File: src/rtl/mem_port_arbiter.sv
// Shares one single-port, fixed-latency memory between the fetch and data ports.
// Optional fetch starvation guard is built when ARB_STARVE_GUARD_EN is defined.
module mem_port_arbiter #(
    parameter int ADDR_W       = 32,
    parameter int DATA_W       = 32,
    parameter int WAIT_STATES  = 1,
    parameter int STARVE_LIMIT = 4
) (
    input  logic              clk,
    input  logic              reset,

    input  logic              if_req,
    input  logic [ADDR_W-1:0] if_addr,
    output logic              if_gnt,
    output logic              if_rvalid,
    output logic [DATA_W-1:0] if_rdata,

    input  logic              dm_req,
    input  logic              dm_we,
    input  logic [ADDR_W-1:0] dm_addr,
    input  logic [DATA_W-1:0] dm_wdata,
    output logic              dm_gnt,
    output logic              dm_rvalid,
    output logic [DATA_W-1:0] dm_rdata,

    output logic              mem_en,
    output logic              mem_we,
    output logic [ADDR_W-1:0] mem_addr,
    output logic [DATA_W-1:0] mem_wdata,
    input  logic [DATA_W-1:0] mem_rdata,

    output logic              busy
);

    typedef enum logic [1:0] {
        ST_IDLE   = 2'd0,
        ST_ACCESS = 2'd1,
        ST_RESP   = 2'd2
    } state_e;

    typedef enum logic {
        OWN_IF = 1'b0,
        OWN_DM = 1'b1
    } owner_e;

    localparam logic [3:0] LAST_CNT = 4'(WAIT_STATES - 1);

    if (WAIT_STATES < 1 || WAIT_STATES > 15) begin : g_bad_wait_states
        $error("mem_port_arbiter: WAIT_STATES must be 1..15");
    end
    if (STARVE_LIMIT < 1 || STARVE_LIMIT > 15) begin : g_bad_starve_limit
        $error("mem_port_arbiter: STARVE_LIMIT must be 1..15");
    end

    state_e              state_q,     state_d;
    owner_e              owner_q,     owner_d;
    logic [3:0]          wait_cnt_q,  wait_cnt_d;
    logic [ADDR_W-1:0]   mem_addr_q,  mem_addr_d;
    logic                mem_we_q,    mem_we_d;
    logic [DATA_W-1:0]   mem_wdata_q, mem_wdata_d;
    logic [DATA_W-1:0]   if_rdata_q,  if_rdata_d;
    logic [DATA_W-1:0]   dm_rdata_q,  dm_rdata_d;

    logic arb_window;
    logic starve_force;
    logic grant_dm;
    logic grant_if;
    logic first_access;

    assign arb_window = (state_q == ST_IDLE) || (state_q == ST_RESP);

`ifdef ARB_STARVE_GUARD_EN
    logic [3:0] starve_cnt_q, starve_cnt_d;

    // Once fetch has lost STARVE_LIMIT arbitrations in a row it wins the next one.
    assign starve_force = if_req && (starve_cnt_q == 4'(STARVE_LIMIT));

    always_comb begin
        starve_cnt_d = starve_cnt_q;
        if (!if_req || grant_if) begin
            starve_cnt_d = '0;
        end else if (grant_dm) begin
            starve_cnt_d = starve_cnt_q + 4'd1;
        end
    end

    always_ff @(posedge clk or negedge reset) begin
        if (!reset) begin
            starve_cnt_q <= '0;
        end else begin
            starve_cnt_q <= starve_cnt_d;
        end
    end
`else
    assign starve_force = 1'b0;
`endif

    // Data beats fetch: the load/store belongs to the older instruction.
    assign grant_dm = arb_window && dm_req && !starve_force;
    assign grant_if = arb_window && if_req && !grant_dm;

    always_comb begin
        // NOTE: every _d gets its hold value first, so no branch can infer a latch.
        state_d     = state_q;
        owner_d     = owner_q;
        wait_cnt_d  = wait_cnt_q;
        mem_addr_d  = mem_addr_q;
        mem_we_d    = mem_we_q;
        mem_wdata_d = mem_wdata_q;
        if_rdata_d  = if_rdata_q;
        dm_rdata_d  = dm_rdata_q;

        unique case (state_q)
            ST_IDLE, ST_RESP: begin
                wait_cnt_d = '0;
                if (grant_dm) begin
                    state_d     = ST_ACCESS;
                    owner_d     = OWN_DM;
                    mem_addr_d  = dm_addr;
                    mem_we_d    = dm_we;
                    mem_wdata_d = dm_wdata;
                end else if (grant_if) begin
                    state_d    = ST_ACCESS;
                    owner_d    = OWN_IF;
                    mem_addr_d = if_addr;
                    mem_we_d   = 1'b0;
                end else begin
                    state_d = ST_IDLE;
                end
            end

            ST_ACCESS: begin
                if (wait_cnt_q == LAST_CNT) begin
                    state_d    = ST_RESP;
                    wait_cnt_d = '0;
                    if (owner_q == OWN_IF) begin
                        if_rdata_d = mem_rdata;
                    end else if (!mem_we_q) begin
                        dm_rdata_d = mem_rdata;
                    end
                end else begin
                    wait_cnt_d = wait_cnt_q + 4'd1;
                end
            end

            default: begin
                state_d = ST_IDLE;
            end
        endcase
    end

    always_ff @(posedge clk or negedge reset) begin
        // NOTE: the data registers are reset too, so every output reads 0 in reset.
        if (!reset) begin
            state_q     <= ST_IDLE;
            owner_q     <= OWN_IF;
            wait_cnt_q  <= '0;
            mem_addr_q  <= '0;
            mem_we_q    <= 1'b0;
            mem_wdata_q <= '0;
            if_rdata_q  <= '0;
            dm_rdata_q  <= '0;
        end else begin
            state_q     <= state_d;
            owner_q     <= owner_d;
            wait_cnt_q  <= wait_cnt_d;
            mem_addr_q  <= mem_addr_d;
            mem_we_q    <= mem_we_d;
            mem_wdata_q <= mem_wdata_d;
            if_rdata_q  <= if_rdata_d;
            dm_rdata_q  <= dm_rdata_d;
        end
    end

    assign first_access = (state_q == ST_ACCESS) && (wait_cnt_q == '0);

    assign mem_en    = first_access;
    assign mem_we    = mem_we_q;
    assign mem_addr  = mem_addr_q;
    assign mem_wdata = mem_wdata_q;

    assign if_gnt    = first_access && (owner_q == OWN_IF);
    assign dm_gnt    = first_access && (owner_q == OWN_DM);
    assign if_rvalid = (state_q == ST_RESP) && (owner_q == OWN_IF);
    assign dm_rvalid = (state_q == ST_RESP) && (owner_q == OWN_DM);
    assign if_rdata  = if_rdata_q;
    assign dm_rdata  = dm_rdata_q;

    assign busy = (state_q != ST_IDLE);

endmodule
File: config.mk
export PLATFORM = asap7
export DESIGN_NAME = mem_port_arbiter
export DESIGN_NICKNAME = d
export VERILOG_FILES = /design/src/rtl/mem_port_arbiter.sv
export SDC_FILE = /design/constraint.sdc
export NUM_CORES = 1
export LEC_CHECK = 0
export BUFFER_PORTS_ARGS = -buffer_cell BUFx2_ASAP7_75t_R
export CAP_MARGIN = 10
export CELL_PAD_IN_SITES_DETAIL_PLACEMENT = 0
export CELL_PAD_IN_SITES_GLOBAL_PLACEMENT = 2
export CORE_ASPECT_RATIO = 1.75
export CORE_MARGIN = 2
export CORE_UTILIZATION = 35
export CORNER = TC
export CTS_BUF_LIST = BUFx8_ASAP7_75t_R
export DETAILED_ROUTE_END_ITERATION = 6
export GPL_TIMING_DRIVEN = 0
export MAX_ROUTING_LAYER = M5
export PLACE_DENSITY_LB_ADDON = 0.1
export REMOVE_ABC_BUFFERS = 1
export SLEW_MARGIN = 30
export SYNTH_ARGS = -nofsm -noshare
export SYNTH_HDL_FRONTEND = slang
export SYNTH_SLANG_ARGS = --single-unit
File: constraint.sdc
# times in ps, capacitances in fF
create_clock -name clk -period 500 [get_ports clk]
set_clock_uncertainty 5 [all_clocks]
set_input_delay 100 -clock clk [delete_from_list [all_inputs] [get_ports clk]]
set_output_delay 100 -clock clk [all_outputs]
set_load 2 [all_outputs]
# Word-level counts from Yosys, hierarchy flattened
# Cells that the tools add are included.
# op_classes
add_sub_neg,1
n_eq_ne,3
mux,11
n_bitwise,2
reduce_logical,20
# ops
operator,n
32-bit two-way mux,2
1-bit logical AND,8
4-bit one-hot mux with 2 select lines,1
2-bit nonzero test,3
1-bit two-way mux,5
4-bit by 1-bit adder with 4-bit output (second input constant),1
4-bit logical NOT,1
4-bit two-way mux,1
2-bit one-hot mux with 2 select lines,1
2-bit AND reduction,2
4-bit AND reduction,1
3-bit AND reduction,1
2-bit by 1-bit equality test with 1-bit output (second input constant),1
2-bit equality test (second input constant),1
2-bit logical NOT,1
2-bit two-way mux,1
2-bit != test (second input constant),1
1-bit inverter,2
2-bit OR reduction,1
1-bit logical NOT,1
1-bit logical OR,1
# word_totals
ff_bits,136
in_bits,133
out_inout_bits,135
elab_cells,45

# Longest topological paths before layout
# Gate-level depths: netlist of the first run.
# depth
depth_word,8
ltp_mapped,6
ltp_nobuf,4

# Worst setup path before layout of the first run
# OpenSTA, ideal clock, no wires.
# synth_timing
path_type,flip-flop to output port
startpoint,register wait_cnt_q[0]
endpoint,output port if_gnt
arrival_time_ps,207.2
required_ps,395.0
path_slack_ps,187.8
stages_incl_launch_ff,5
path_buffers,2
cell_sequence,DFFASRHQNx1 -> AND4x2 -> AND4x1 -> BUFx6f -> BUFx6f
# synth_between
elab_chain_len,3
# synth_rtl
item,line_no,rtl
"start, declared",57,"logic [3:0] wait_cnt_q, wait_cnt_d;"
"start signal, assigned",166,wait_cnt_q <= wait_cnt_d;
4-bit logical NOT,175,assign first_access = (state_q == ST_ACCESS) && (wait_cnt_q == '0);
1-bit logical AND,175,
1-bit logical AND,182,assign if_gnt = first_access && (owner_q == OWN_IF);
"end, declared",14,"output logic if_gnt,"
# Every way passes these cells.

# Worst setup path in the final report of the first run
# layout_timing
startpoint,register state_q[0]
endpoint,output port if_gnt
# layout_between
elab_chain_len,3
# layout_rtl
item,line_no,rtl
"start, declared",55,"state_e state_q, state_d;"
"start signal, assigned",164,state_q <= state_d;
2-bit by 1-bit equality test with 1-bit output,175,
1-bit logical AND,175,
1-bit logical AND,182,
# Every way passes these cells.

==> impl_metrics.csv, run 1 <==
group,metric,value,unit
timing,maxSlewHeadroom,0.422,
synth,synth-main-ff-cell,"DFFASRHQNx1",
setup_path,timing.rr.end,"if_rdata[18]",
synth,ys_ff_latch,136,
setup_path,reg2reg_slack,90,ps
synth,syn_inst,659,
layout,num-fill-cells,1513,
global_route,grt_usage,0.0971,
setup_path,critPathCaptureType,"output port",
synth,yosysWarnings,1,
setup_path,r2r-start,"state_q[0]",
global_route,grt_pass1_vias,6740,
setup_path,reg2regPathDepth,10,
layout,utilization,0.493,
power_and_ir_drop,irDropWorstVdd,0.00264,V
timing,fin_ws,23.3,ps
layout,final_nets,1203,
power_and_ir_drop,switchingPower,427,µW
power_and_ir_drop,pwr-share-clk,0.208,
drt,drc,0,
setup_path,startpoint,"state_q[0]",
floorplanning,core-area,263,µm²
timing,hold_violations,0,
floorplanning,fp.dieH,25.7,µm
synth,async_flop_share,1.00,
clock_tree,post_cts_resized,0,
place,post-dp-hpwl,2060,µm
drt,m3_length,1030,µm
floorplanning,die_area,420,µm²
synth,avgSynthCellArea,0.142,µm²
synth,ys_types,22,
place,place.gp.congestion,0.602,
clock_tree,clock_path_buffers,2,
synth,ys_seq_area_frac,0.550,
synth,synth_top_area_cell,"DFFASRHQNx1",
drt,firstDrtPassIters,4,
drt,vias_per_cell,5.66,
power_and_ir_drop,power_frac_comb,0.398,
timing,worst_pin_slew,185,ps
timing,layout_min_cycle_time,477,ps
timing,min_period_over_period,0.953,
clock_tree,clkSlewWorstSetupHoldPaths,16,ps
global_route,grt_pass1_wl,3870,µm
drt,wl_m2,992,µm
flow_run,drv_cap,0,
drt,wl_per_cell,2.09,µm
power_and_ir_drop,p_leak,88.2,nW
power_and_ir_drop,p_per_area,9690,nW/µm²
power_and_ir_drop,internal_power,828,µW
setup_path,cp.required,395,ps
layout,fin_area,130,µm²
synth,yosys.area.top_type_share,0.550,
clock_tree,postCtsHoldBufs,0,
setup_path,cp-start-kind,"register",
global_route,grt.overflow.total,0,
clock_tree,clock_latency,64,ps
timing,slew_viol_final,0,
clock_tree,cts_buffers,17,
run_status,status,"completed",
drt,drtIter0Drc,124,
synth,synth_area,93.8,µm²
timing,final-setup-viol-count,0,
setup_path,cp.arrival,372,ps
synth,yosysMostFrequentCell,"DFFASRHQNx1",
floorplanning,rows,79,
setup_path,cp_max_fo,12,
clock_tree,numClockSinks,136,
floorplanning,fp.dieW,16.4,µm
drt,routed_wl,2590,µm
layout,drive_above_1_share,0.382,
place,pre_cts_ws,24.0,ps
synth,synth.area.top_cells,"DFFASRHQNx1, AO21x1, AND3x1",
clock_tree,cts_tree,"built",
place,port-buffer-count,267,
power_and_ir_drop,sw_frac_of_total,0.340,
layout,diodes,0,
timing,clock.fmax,2100,MHz
setup_path,worstSetupPathType,"reg2out",
place,place_area,125,µm²
synth,synth_common_cells,"DFFASRHQNx1, INVx1, AO21x1",
clock_tree,cts_root_buf,"BUFx8",
clock_tree,cts_setup_buffers,0,
power_and_ir_drop,p_seq_frac,0.394,
timing,rsz0062_at_grt,"false",
clock_tree,cts_max_level,4,
floorplanning,start_util,0.357,
global_route,grt_max_degree,68,
min_path,holdCritPathClass,"in2async",
drt,dr_wl_m4,389,µm
floorplanning,io_pins,268,
drt,ant_nets,0,
drt,num_vias,7021,
layout,area_growth,38.1,%
## power by group through the flow
stage / combinational [mW] / sequential [mW] / clock (mW)
final: 0.500 / 0.495 / 0.261
after global routing: 0.530 / 0.502 / 0.279
after CTS: 0.508 / 0.496 / 0.268
after detailed placement: 0.507 / 0.502 / 0
after global placement: 0.483 / 0.507 / 0
after floorplan: 0.305 / 0.498 / 0
## state kept, by name, summed over array words and instances (netlist names)
name        cells
dm_rdata       32
if_rdata       32
mem_addr       32
mem_wdata      32
wait_cnt_q      4
state_q         2
mem_we          1
owner_q         1
## layout by cell type (no fill, tap or decap)
master         n
AND5x2         1
BUFx24         3
OAI21x1        3
AND2x2         2
BUFx10         1
AO21x1        81
NAND2x1       37
OR4x1          1
BUFx2        265
BUFx3          1
AO21x2        48
BUFx12f        2
INVx1        136
INVx3          2
AO32x1         1
OR3x1          3
DFFASRHQNx1  136
AND4x2         1
INVx2          6
AND4x1         1
BUFx8         20
BUFx6f        28
TIEHIx1      136
AND3x1        70
OA21x2        32
XOR2x2         1
INVx4          1
NOR2x1        64
## how the worst max path moves through the flow
stage | depth (start not counted) | slack [ps] | endpoint
after detailed placement | 10 | 24 | mem_addr[20]
final | 6 | 23 | if_gnt
after floorplan | 2 | -153 | if_gnt
after global routing | 6 | 6 | if_gnt
after global placement | 3 | -363 | if_gnt
after CTS | 6 | 19 | if_gnt
## through the flow
step | hold slack [ps] | total power, mW | std cells | setup TNS [ps]
detailed placement | 64.7 | 1.01 | 1209 | 0
CTS | 14.7 | 1.27 | 1241 | 0
floorplan | 64.0 | 0.803 | 751 | -12059
global placement | 64.8 | 0.990 | 1176 | -34106
global route | 11.6 | 1.31 | 1241 | 0
finish | 17.9 | 1.26 | 1241 | 0
## routing by layer
metal  GRT usage  vias up  part of all wire
M6             -        0                 0
M4        0.0565      122              0.15
M5        0.0398        0             0.068
M2         0.156     3699              0.38
M3         0.122      454              0.40
M1             -     2746                 -
M7             -        -                 0
## cell type report
class | count | area [µm²] | share of cell area
clock buffers | 20 | 3.50 | 0.0270
clock inverters | 12 | 0.714 | 0.00551
inverters | 133 | 5.82 | 0.0449
multi-input cells | 346 | 31.9 | 0.246
flip-flops and latches | 136 | 51.6 | 0.398
well taps | 158 | 4.61 | 0.0356
tie cells | 136 | 5.95 | 0.0459
repair buffers | 300 | 25.5 | 0.197
## kinds of logic (layout without fill, tap and decap cells)
logic type	count (synthesis)	count (layout)	share of synthesized area
AND/OR/NAND/NOR	180	180	0.171
buffers and inverters	176	465	0.110
AO/OA/AOI/OAI	165	165	0.168
flip-flops	136	136	0.550
other	1	136	0.000466
XOR/XNOR	1	1	0.00171
## worst max-delay path: stages, from the launching register on
cell         delay [ps]
DFFASRHQNx1          85
BUFx6f               36
INVx1                30
AND4x1               69
BUFx6f               36
BUFx6f               24
BUFx2                23
Power figures use the tool's default switching activity.
==> run 2, diff against run 1 <==
--- a/config.mk
+++ b/config.mk
@@ -11,7 +11,7 @@
 export CELL_PAD_IN_SITES_GLOBAL_PLACEMENT = 2
 export CORE_ASPECT_RATIO = 1.75
 export CORE_MARGIN = 2
-export CORE_UTILIZATION = 35
+export CORE_UTILIZATION = 30
 export CORNER = TC
 export CTS_BUF_LIST = BUFx8_ASAP7_75t_R
 export DETAILED_ROUTE_END_ITERATION = 6
==> constraint.sdc (replaced) <==
# times in ps, capacitances in fF
create_clock -name clk -period 415 [get_ports clk]
set_clock_uncertainty 5 [all_clocks]
set_input_delay 83 -clock clk [delete_from_list [all_inputs] [get_ports clk]]
set_output_delay 83 -clock clk [all_outputs]
set_load 2 [all_outputs]
==> run 2 against run 1 <==
Final cell count grew 1.5%. Sequential share of layout area down 0.28 points. Clock power increased by 27%. Critical path type unchanged. Sequential cell count is the same. Sequential power increased by 20%.
==> impl_metrics.csv, run 2 (same netlist as run 1, synthesis figures left out) <==
group,metric,value,unit
run_status,status,"completed",
clock_tree,cts_root_buf,"BUFx8",
setup_path,cp_slowest_cell,"DFFASRHQNx1",
min_path,holdCritPathClass,"in2async",
power_and_ir_drop,sw_frac_of_total,0.344,
timing,fin_tns_setup,0,ps
timing,hold_violations,0,
power_and_ir_drop,p_per_area,11700,nW/µm²
floorplanning,fp.dieW,17.4,µm
place,pre_cts_ws,-7.92,ps
global_route,grt_usage,0.0886,
layout,final_common_cell,"BUFx2",
global_route,grt_pass1_wl,3980,µm
setup_path,worstPathCellList,"AND4x2, AND4x2, BUFx6f, BUFx6f, BUFx6f, BUFx2",
setup_path,cp.required,327,ps
drt,num_vias,7027,
timing,min_period_over_period,0.969,
floorplanning,rows,86,
power_and_ir_drop,p_seq_frac,0.389,
flow_run,drv_cap,0,
setup_path,critPathCaptureType,"output port",
power_and_ir_drop,p_leak,89.4,nW
power_and_ir_drop,internal_power,1.00,mW
global_route,use_m3,0.110,
timing,clock.fmax,2490,MHz
floorplanning,start_util,0.304,
setup_path,worstSetupPathType,"reg2out",
place,post-dp-hpwl,2120,µm
layout,area_growth,39.1,%
setup_path,r2r-start,"state_q[0]",
global_route,gr-usage-m2,0.143,
drt,firstDrtPassIters,4,
global_route,grt.overflow.total,0,
clock_tree,numClockSinks,136,
floorplanning,core-area,308,µm²
clock_tree,postCtsHoldBufs,0,
power_and_ir_drop,pwr-share-clk,0.216,
drt,ant_nets,0,
power_and_ir_drop,switchingPower,527,µW
drt,routed_wl,2690,µm
setup_path,crit_path_max_incr_delay,63,ps
global_route,grt_pass1_vias,6773,
power_and_ir_drop,irDropWorstVdd,0.00279,V
timing,slew_viol_final,0,
clock_tree,clock_path_buffers,2,
setup_path,cp.arrival,314,ps
timing,layout_min_cycle_time,402,ps
drt,vias_per_cell,5.58,
clock_tree,cts_tree,"built",
layout,finalNonFillerCells,1260,
setup_path,cp-start-kind,"register",
layout,mostFrequentLayoutCells,"BUFx2, DFFASRHQNx1, TIEHIx1, INVx1, AO21x1",
global_route,grt.busiest_layer,"M2",
timing,worst_pin_slew,203,ps
setup_path,reg2regPathDepth,9,
floorplanning,fp.dieH,27.4,µm
floorplanning,die_area,476,µm²
layout,final_nets,1209,
setup_path,reg2reg_slack,60,ps
clock_tree,clock_latency,64,ps
drt,drtIter0Drc,119,
timing,maxSlewHeadroom,0.366,
setup_path,timing.rr.end,"mem_addr[31]",
layout,drive_above_1_share,0.389,
global_route,grt_util_m4,0.0545,
timing,final-setup-viol-count,0,
timing,fin_ws,13.0,ps
drt,drc,0,
setup_path,cp_max_fo,10,
global_route,grt_max_degree,68,
clock_tree,clkSlewWorstSetupHoldPaths,17,ps
power_and_ir_drop,power_frac_comb,0.394,
clock_tree,cts_max_level,4,
place,place.gp.congestion,0.592,
drt,wl_per_cell,2.13,µm
layout,diodes,0,
place,port-buffer-count,267,
setup_path,path_common_cell,"BUFx6f",
floorplanning,io_pins,268,
place,placed_cells,1223,
clock_tree,cts_buffers,17,
-- run 2: cell count changes in the layout (fill, tap and decap cells not counted) --
cell,delta
BUFx6f,+1
INVx6,+1
AND4x2,+1
BUFx12f,+1
BUFx3,+6
INVx1,-3
AND4x1,-1
BUFx24,-1
BUFx10,-1
INVx5,+3
INVx3,+2
INVx2,-4
-- run 2: layout make-up --
| cell class | count | area (µm²) |
|---|---|---|
| multi-input combinational | 346 | 31.9 |
| inverter | 133 | 5.83 |
| timing repair buffer | 306 | 25.8 |
| fill | 1709 | 178 |
| clock inverter | 11 | 0.904 |
| sequential | 136 | 51.6 |
| tie | 136 | 5.95 |
| clock buffer | 20 | 3.50 |
| tap | 172 | 5.02 |
-- run 2: routing by layer --
layer,share of wire,routed length [µm],vias up
M5,0.068,184,0
M1,-,-,2757
M2,0.39,1060,3750
M6,0,0,0
M4,0.15,392,114
M3,0.39,1060,406
M7,0,0,-
-- run 2: worst max-delay path: cells and delay by family, from the launching register on --
| family | cells | cell delay (ps) |
|---|---|---|
| and+or+nand+nor | 2 | 88 |
| DFF | 1 | 63 |
| buffers and inverters | 4 | 94 |
-- run 2: through the flow --
step                area (µm²)   util  total power, mW  hold slack [ps]
floorplan                 95.2      -            0.968             56.8
global placement           120  0.388             1.20             64.8
detailed placement         126  0.407             1.22             65.0
CTS                        130  0.422             1.55             5.65
global route               130  0.423             1.60             3.88
finish                     130  0.423             1.53             5.46
-- run 2: power groups by stage --
stage | Clock, mW | Combinational, mW | Sequential [mW]
floorplan | 0 | 0.368 | 0.600
global placement | 0 | 0.585 | 0.612
detailed placement | 0 | 0.613 | 0.605
CTS | 0.340 | 0.617 | 0.597
global route | 0.353 | 0.643 | 0.605
finish | 0.331 | 0.603 | 0.596
-- run 2: what timing repair did --
| action | CTS | global route |
|---|---|---|
| setup buffers | 4 | 2 |
| endpoints found under the hold margin | 0 | 0 |
| pin swaps | 1 | 0 |
| gates cloned | 0 | 0 |
| resized for setup | 2 | 0 |
| endpoints found under the setup margin | 1 | 1 |
-- run 2: worst max path at each step --
stage	from	end	slack, ps	cells past startpoint
floorplan	state_q[0]	if_rdata[10]	-234	3
global placement	state_q[0]	if_gnt	-456	3
detailed placement	dm_req	mem_addr[1]	-8	8
CTS	state_q[0]	if_gnt	5	7
global route	wait_cnt_q[2]	if_gnt	-0.4	6
finish	wait_cnt_q[2]	if_gnt	13	6
==> run 3, diff against run 2 <==
--- a/config.mk
+++ b/config.mk
@@ -11,15 +11,15 @@
 export CELL_PAD_IN_SITES_GLOBAL_PLACEMENT = 2
 export CORE_ASPECT_RATIO = 1.75
 export CORE_MARGIN = 2
-export CORE_UTILIZATION = 30
+export CORE_UTILIZATION = 29
 export CORNER = TC
-export CTS_BUF_LIST = BUFx8_ASAP7_75t_R
+export CTS_BUF_LIST = BUFx4_ASAP7_75t_R BUFx8_ASAP7_75t_R BUFx16f_ASAP7_75t_R
 export DETAILED_ROUTE_END_ITERATION = 6
 export GPL_TIMING_DRIVEN = 0
 export MAX_ROUTING_LAYER = M5
 export PLACE_DENSITY_LB_ADDON = 0.1
 export REMOVE_ABC_BUFFERS = 1
-export SLEW_MARGIN = 30
 export SYNTH_ARGS = -nofsm -noshare
 export SYNTH_HDL_FRONTEND = slang
 export SYNTH_SLANG_ARGS = --single-unit
+export TNS_END_PERCENT = 100
==> run 3 against run 2 <==
Register-to-register slack worse by 21 ps. Critical endpoint is now mem_addr[9]. Worst setup slack hardly changed. Highest routed layer unchanged. Hold slack better by 3.5 ps. Critical path depth is 2 higher. Largest power group unchanged.
==> impl_metrics.csv, run 3 (same netlist as run 1, synthesis figures left out) <==
group,metric,value,unit
drt,ant_nets,0,
setup_path,critPathCaptureType,"register",
timing,final-setup-viol-count,0,
floorplanning,fp.dieW,17.6,µm
run_status,status,"completed",
setup_path,cp-start-kind,"primary input",
drt,drtIter0Drc,123,
clock_tree,clock_path_buffers,2,
setup_path,cp.required,463,ps
place,place.gp.congestion,0.598,
setup_path,crit_path_max_incr_delay,80,ps
drt,routed_wl,2680,µm
place,port-buffer-count,267,
global_route,grt_usage,0.0862,
layout,finalNonFillerCells,1250,
clock_tree,clkSlewWorstSetupHoldPaths,12,ps
clock_tree,numClockSinks,136,
layout,final_common_cell,"BUFx2",
clock_tree,cts_root_buf,"BUFx8",
drt,drc,0,
global_route,grt_max_degree,68,
layout,drive_above_1_share,0.382,
global_route,grt_pass1_vias,6582,
setup_path,cp.arrival,450,ps
setup_path,worstPathCellList,"BUFx3, OAI21x1, BUFx10, BUFx6f, BUFx6f, BUFx10, NAND2x1, OA21x2",
layout,utilization,0.414,
floorplanning,die_area,489,µm²
floorplanning,start_util,0.296,
global_route,grt.overflow.total,0,
floorplanning,fp.dieH,27.8,µm
timing,clock.fmax,2490,MHz
clock_tree,cts_tree,"built",
timing,fin_ws,12.9,ps
floorplanning,io_pins,268,
drt,firstDrtPassIters,4,
clock_tree,cts_buffers,17,
drt,wl_m2,1140,µm
timing,maxSlewHeadroom,0.419,
global_route,grt_pass1_wl,3920,µm
setup_path,cp_slowest_cell,"OAI21x1",
clock_tree,clock_latency,81,ps
drt,dr_wl_m4,431,µm
floorplanning,rows,87,
layout,area_growth,40.1,%
timing,hold_violations,0,
layout,final_nets,1196,
drt,wl_per_cell,2.15,µm
setup_path,worstSetupPathType,"in2reg",
timing,rsz0062_at_grt,"false",
flow_run,drv_cap,0,
place,placed_cells,1212,
place,pre_cts_ws,-102,ps
timing,min_period_over_period,0.969,
drt,vias_per_cell,5.69,
place,post-dp-hpwl,2090,µm
floorplanning,core-area,317,µm²
timing,layout_min_cycle_time,402,ps
timing,fin_tns_setup,0,ps
drt,num_vias,7107,
clock_tree,cts_max_level,4,
clock_tree,postCtsHoldBufs,0,
power_and_ir_drop,p_per_area,12800,nW/µm²
min_path,holdCritPathClass,"in2async",
timing,slew_viol_final,0,
setup_path,cp_max_fo,67,
drt,m3_length,980,µm
layout,diodes,0,
power_and_ir_drop,p_leak,91.3,nW
layout,mostFrequentLayoutCells,"BUFx2, DFFASRHQNx1, TIEHIx1, INVx1, AO21x1",
power_and_ir_drop,irDropWorstVdd,0.00388,V
timing,worst_pin_slew,186,ps
==> run 3: cell types whose count changed in the layout (fill, tap and decap cells not counted), sizes merged <==
cell,change
INV,+1
BUF,-13
==> run 3: worst max-delay path: cells and delay by family <==
family | cells | cell delay, ps
buffers and inverters | 5 | 212
AO/OA/AOI/OAI | 2 | 103
AND/OR/NAND/NOR | 1 | 13
==> run 3: layout make-up <==
class / count / area [µm²]
repair buffers: 293 / 24.4
clock buffers: 20 / 5.76
multi-input cells: 346 / 31.9
fillers: 1729 / 186
flip-flops and latches: 136 / 51.6
tie cells: 136 / 5.95
inverters: 133 / 5.82
well taps: 174 / 5.07
clock inverters: 12 / 0.919
==> run 3: path summary, 6_finish.rpt <==
path,startpoint,end,slack (ps),cells after the start
setup / recovery,dm_req,mem_addr[9],13,8
hold / removal,reset,if_rdata[5],9,1
setup reg to reg,state_q[0],if_rdata[23],40,10
hold reg to reg,mem_wdata[3],mem_wdata[3],65,2
max in group asynchronous,reset,mem_addr[9],232,3
min in group clk,mem_rdata[24],if_rdata[24],20,2
==> run 3: per-layer routing <==
| metal | GRT usage | part of all wire | vias to the layer above |
|---|---|---|---|
| M5 | 0.0246 | 0.050 | 0 |
| M4 | 0.0544 | 0.16 | 89 |
| M1 | - | - | 2732 |
| M6 | - | 0 | 0 |
| M7 | - | 0 | - |
| M2 | 0.155 | 0.42 | 3821 |
| M3 | 0.0993 | 0.37 | 465 |
==> run 3: power breakdown <==
part           internal (mW)  switching [mW]  total (mW)
Sequential             0.516          0.0807       0.596
Combinational          0.310           0.289       0.599
Clock                  0.303           0.183       0.486
Total                   1.13           0.553        1.68
==> run 3: timing repair <==
item	CTS	global route
pin swaps	0	2
setup buffers	1	3
endpoints found under the hold margin	0	0
setup endpoints to repair	57	2
gates resized for setup	2	0
==> run 3: stage by stage <==
stage                     hold WS (ps)  power [mW]  area [µm²]
after floorplan                   56.8       0.968        95.2
after global placement            64.8        1.20         120
after detailed placement          64.6        1.21         124
after CTS                         17.6        1.70         130
after global routing              7.74        1.75         131
final                             9.00        1.68         131
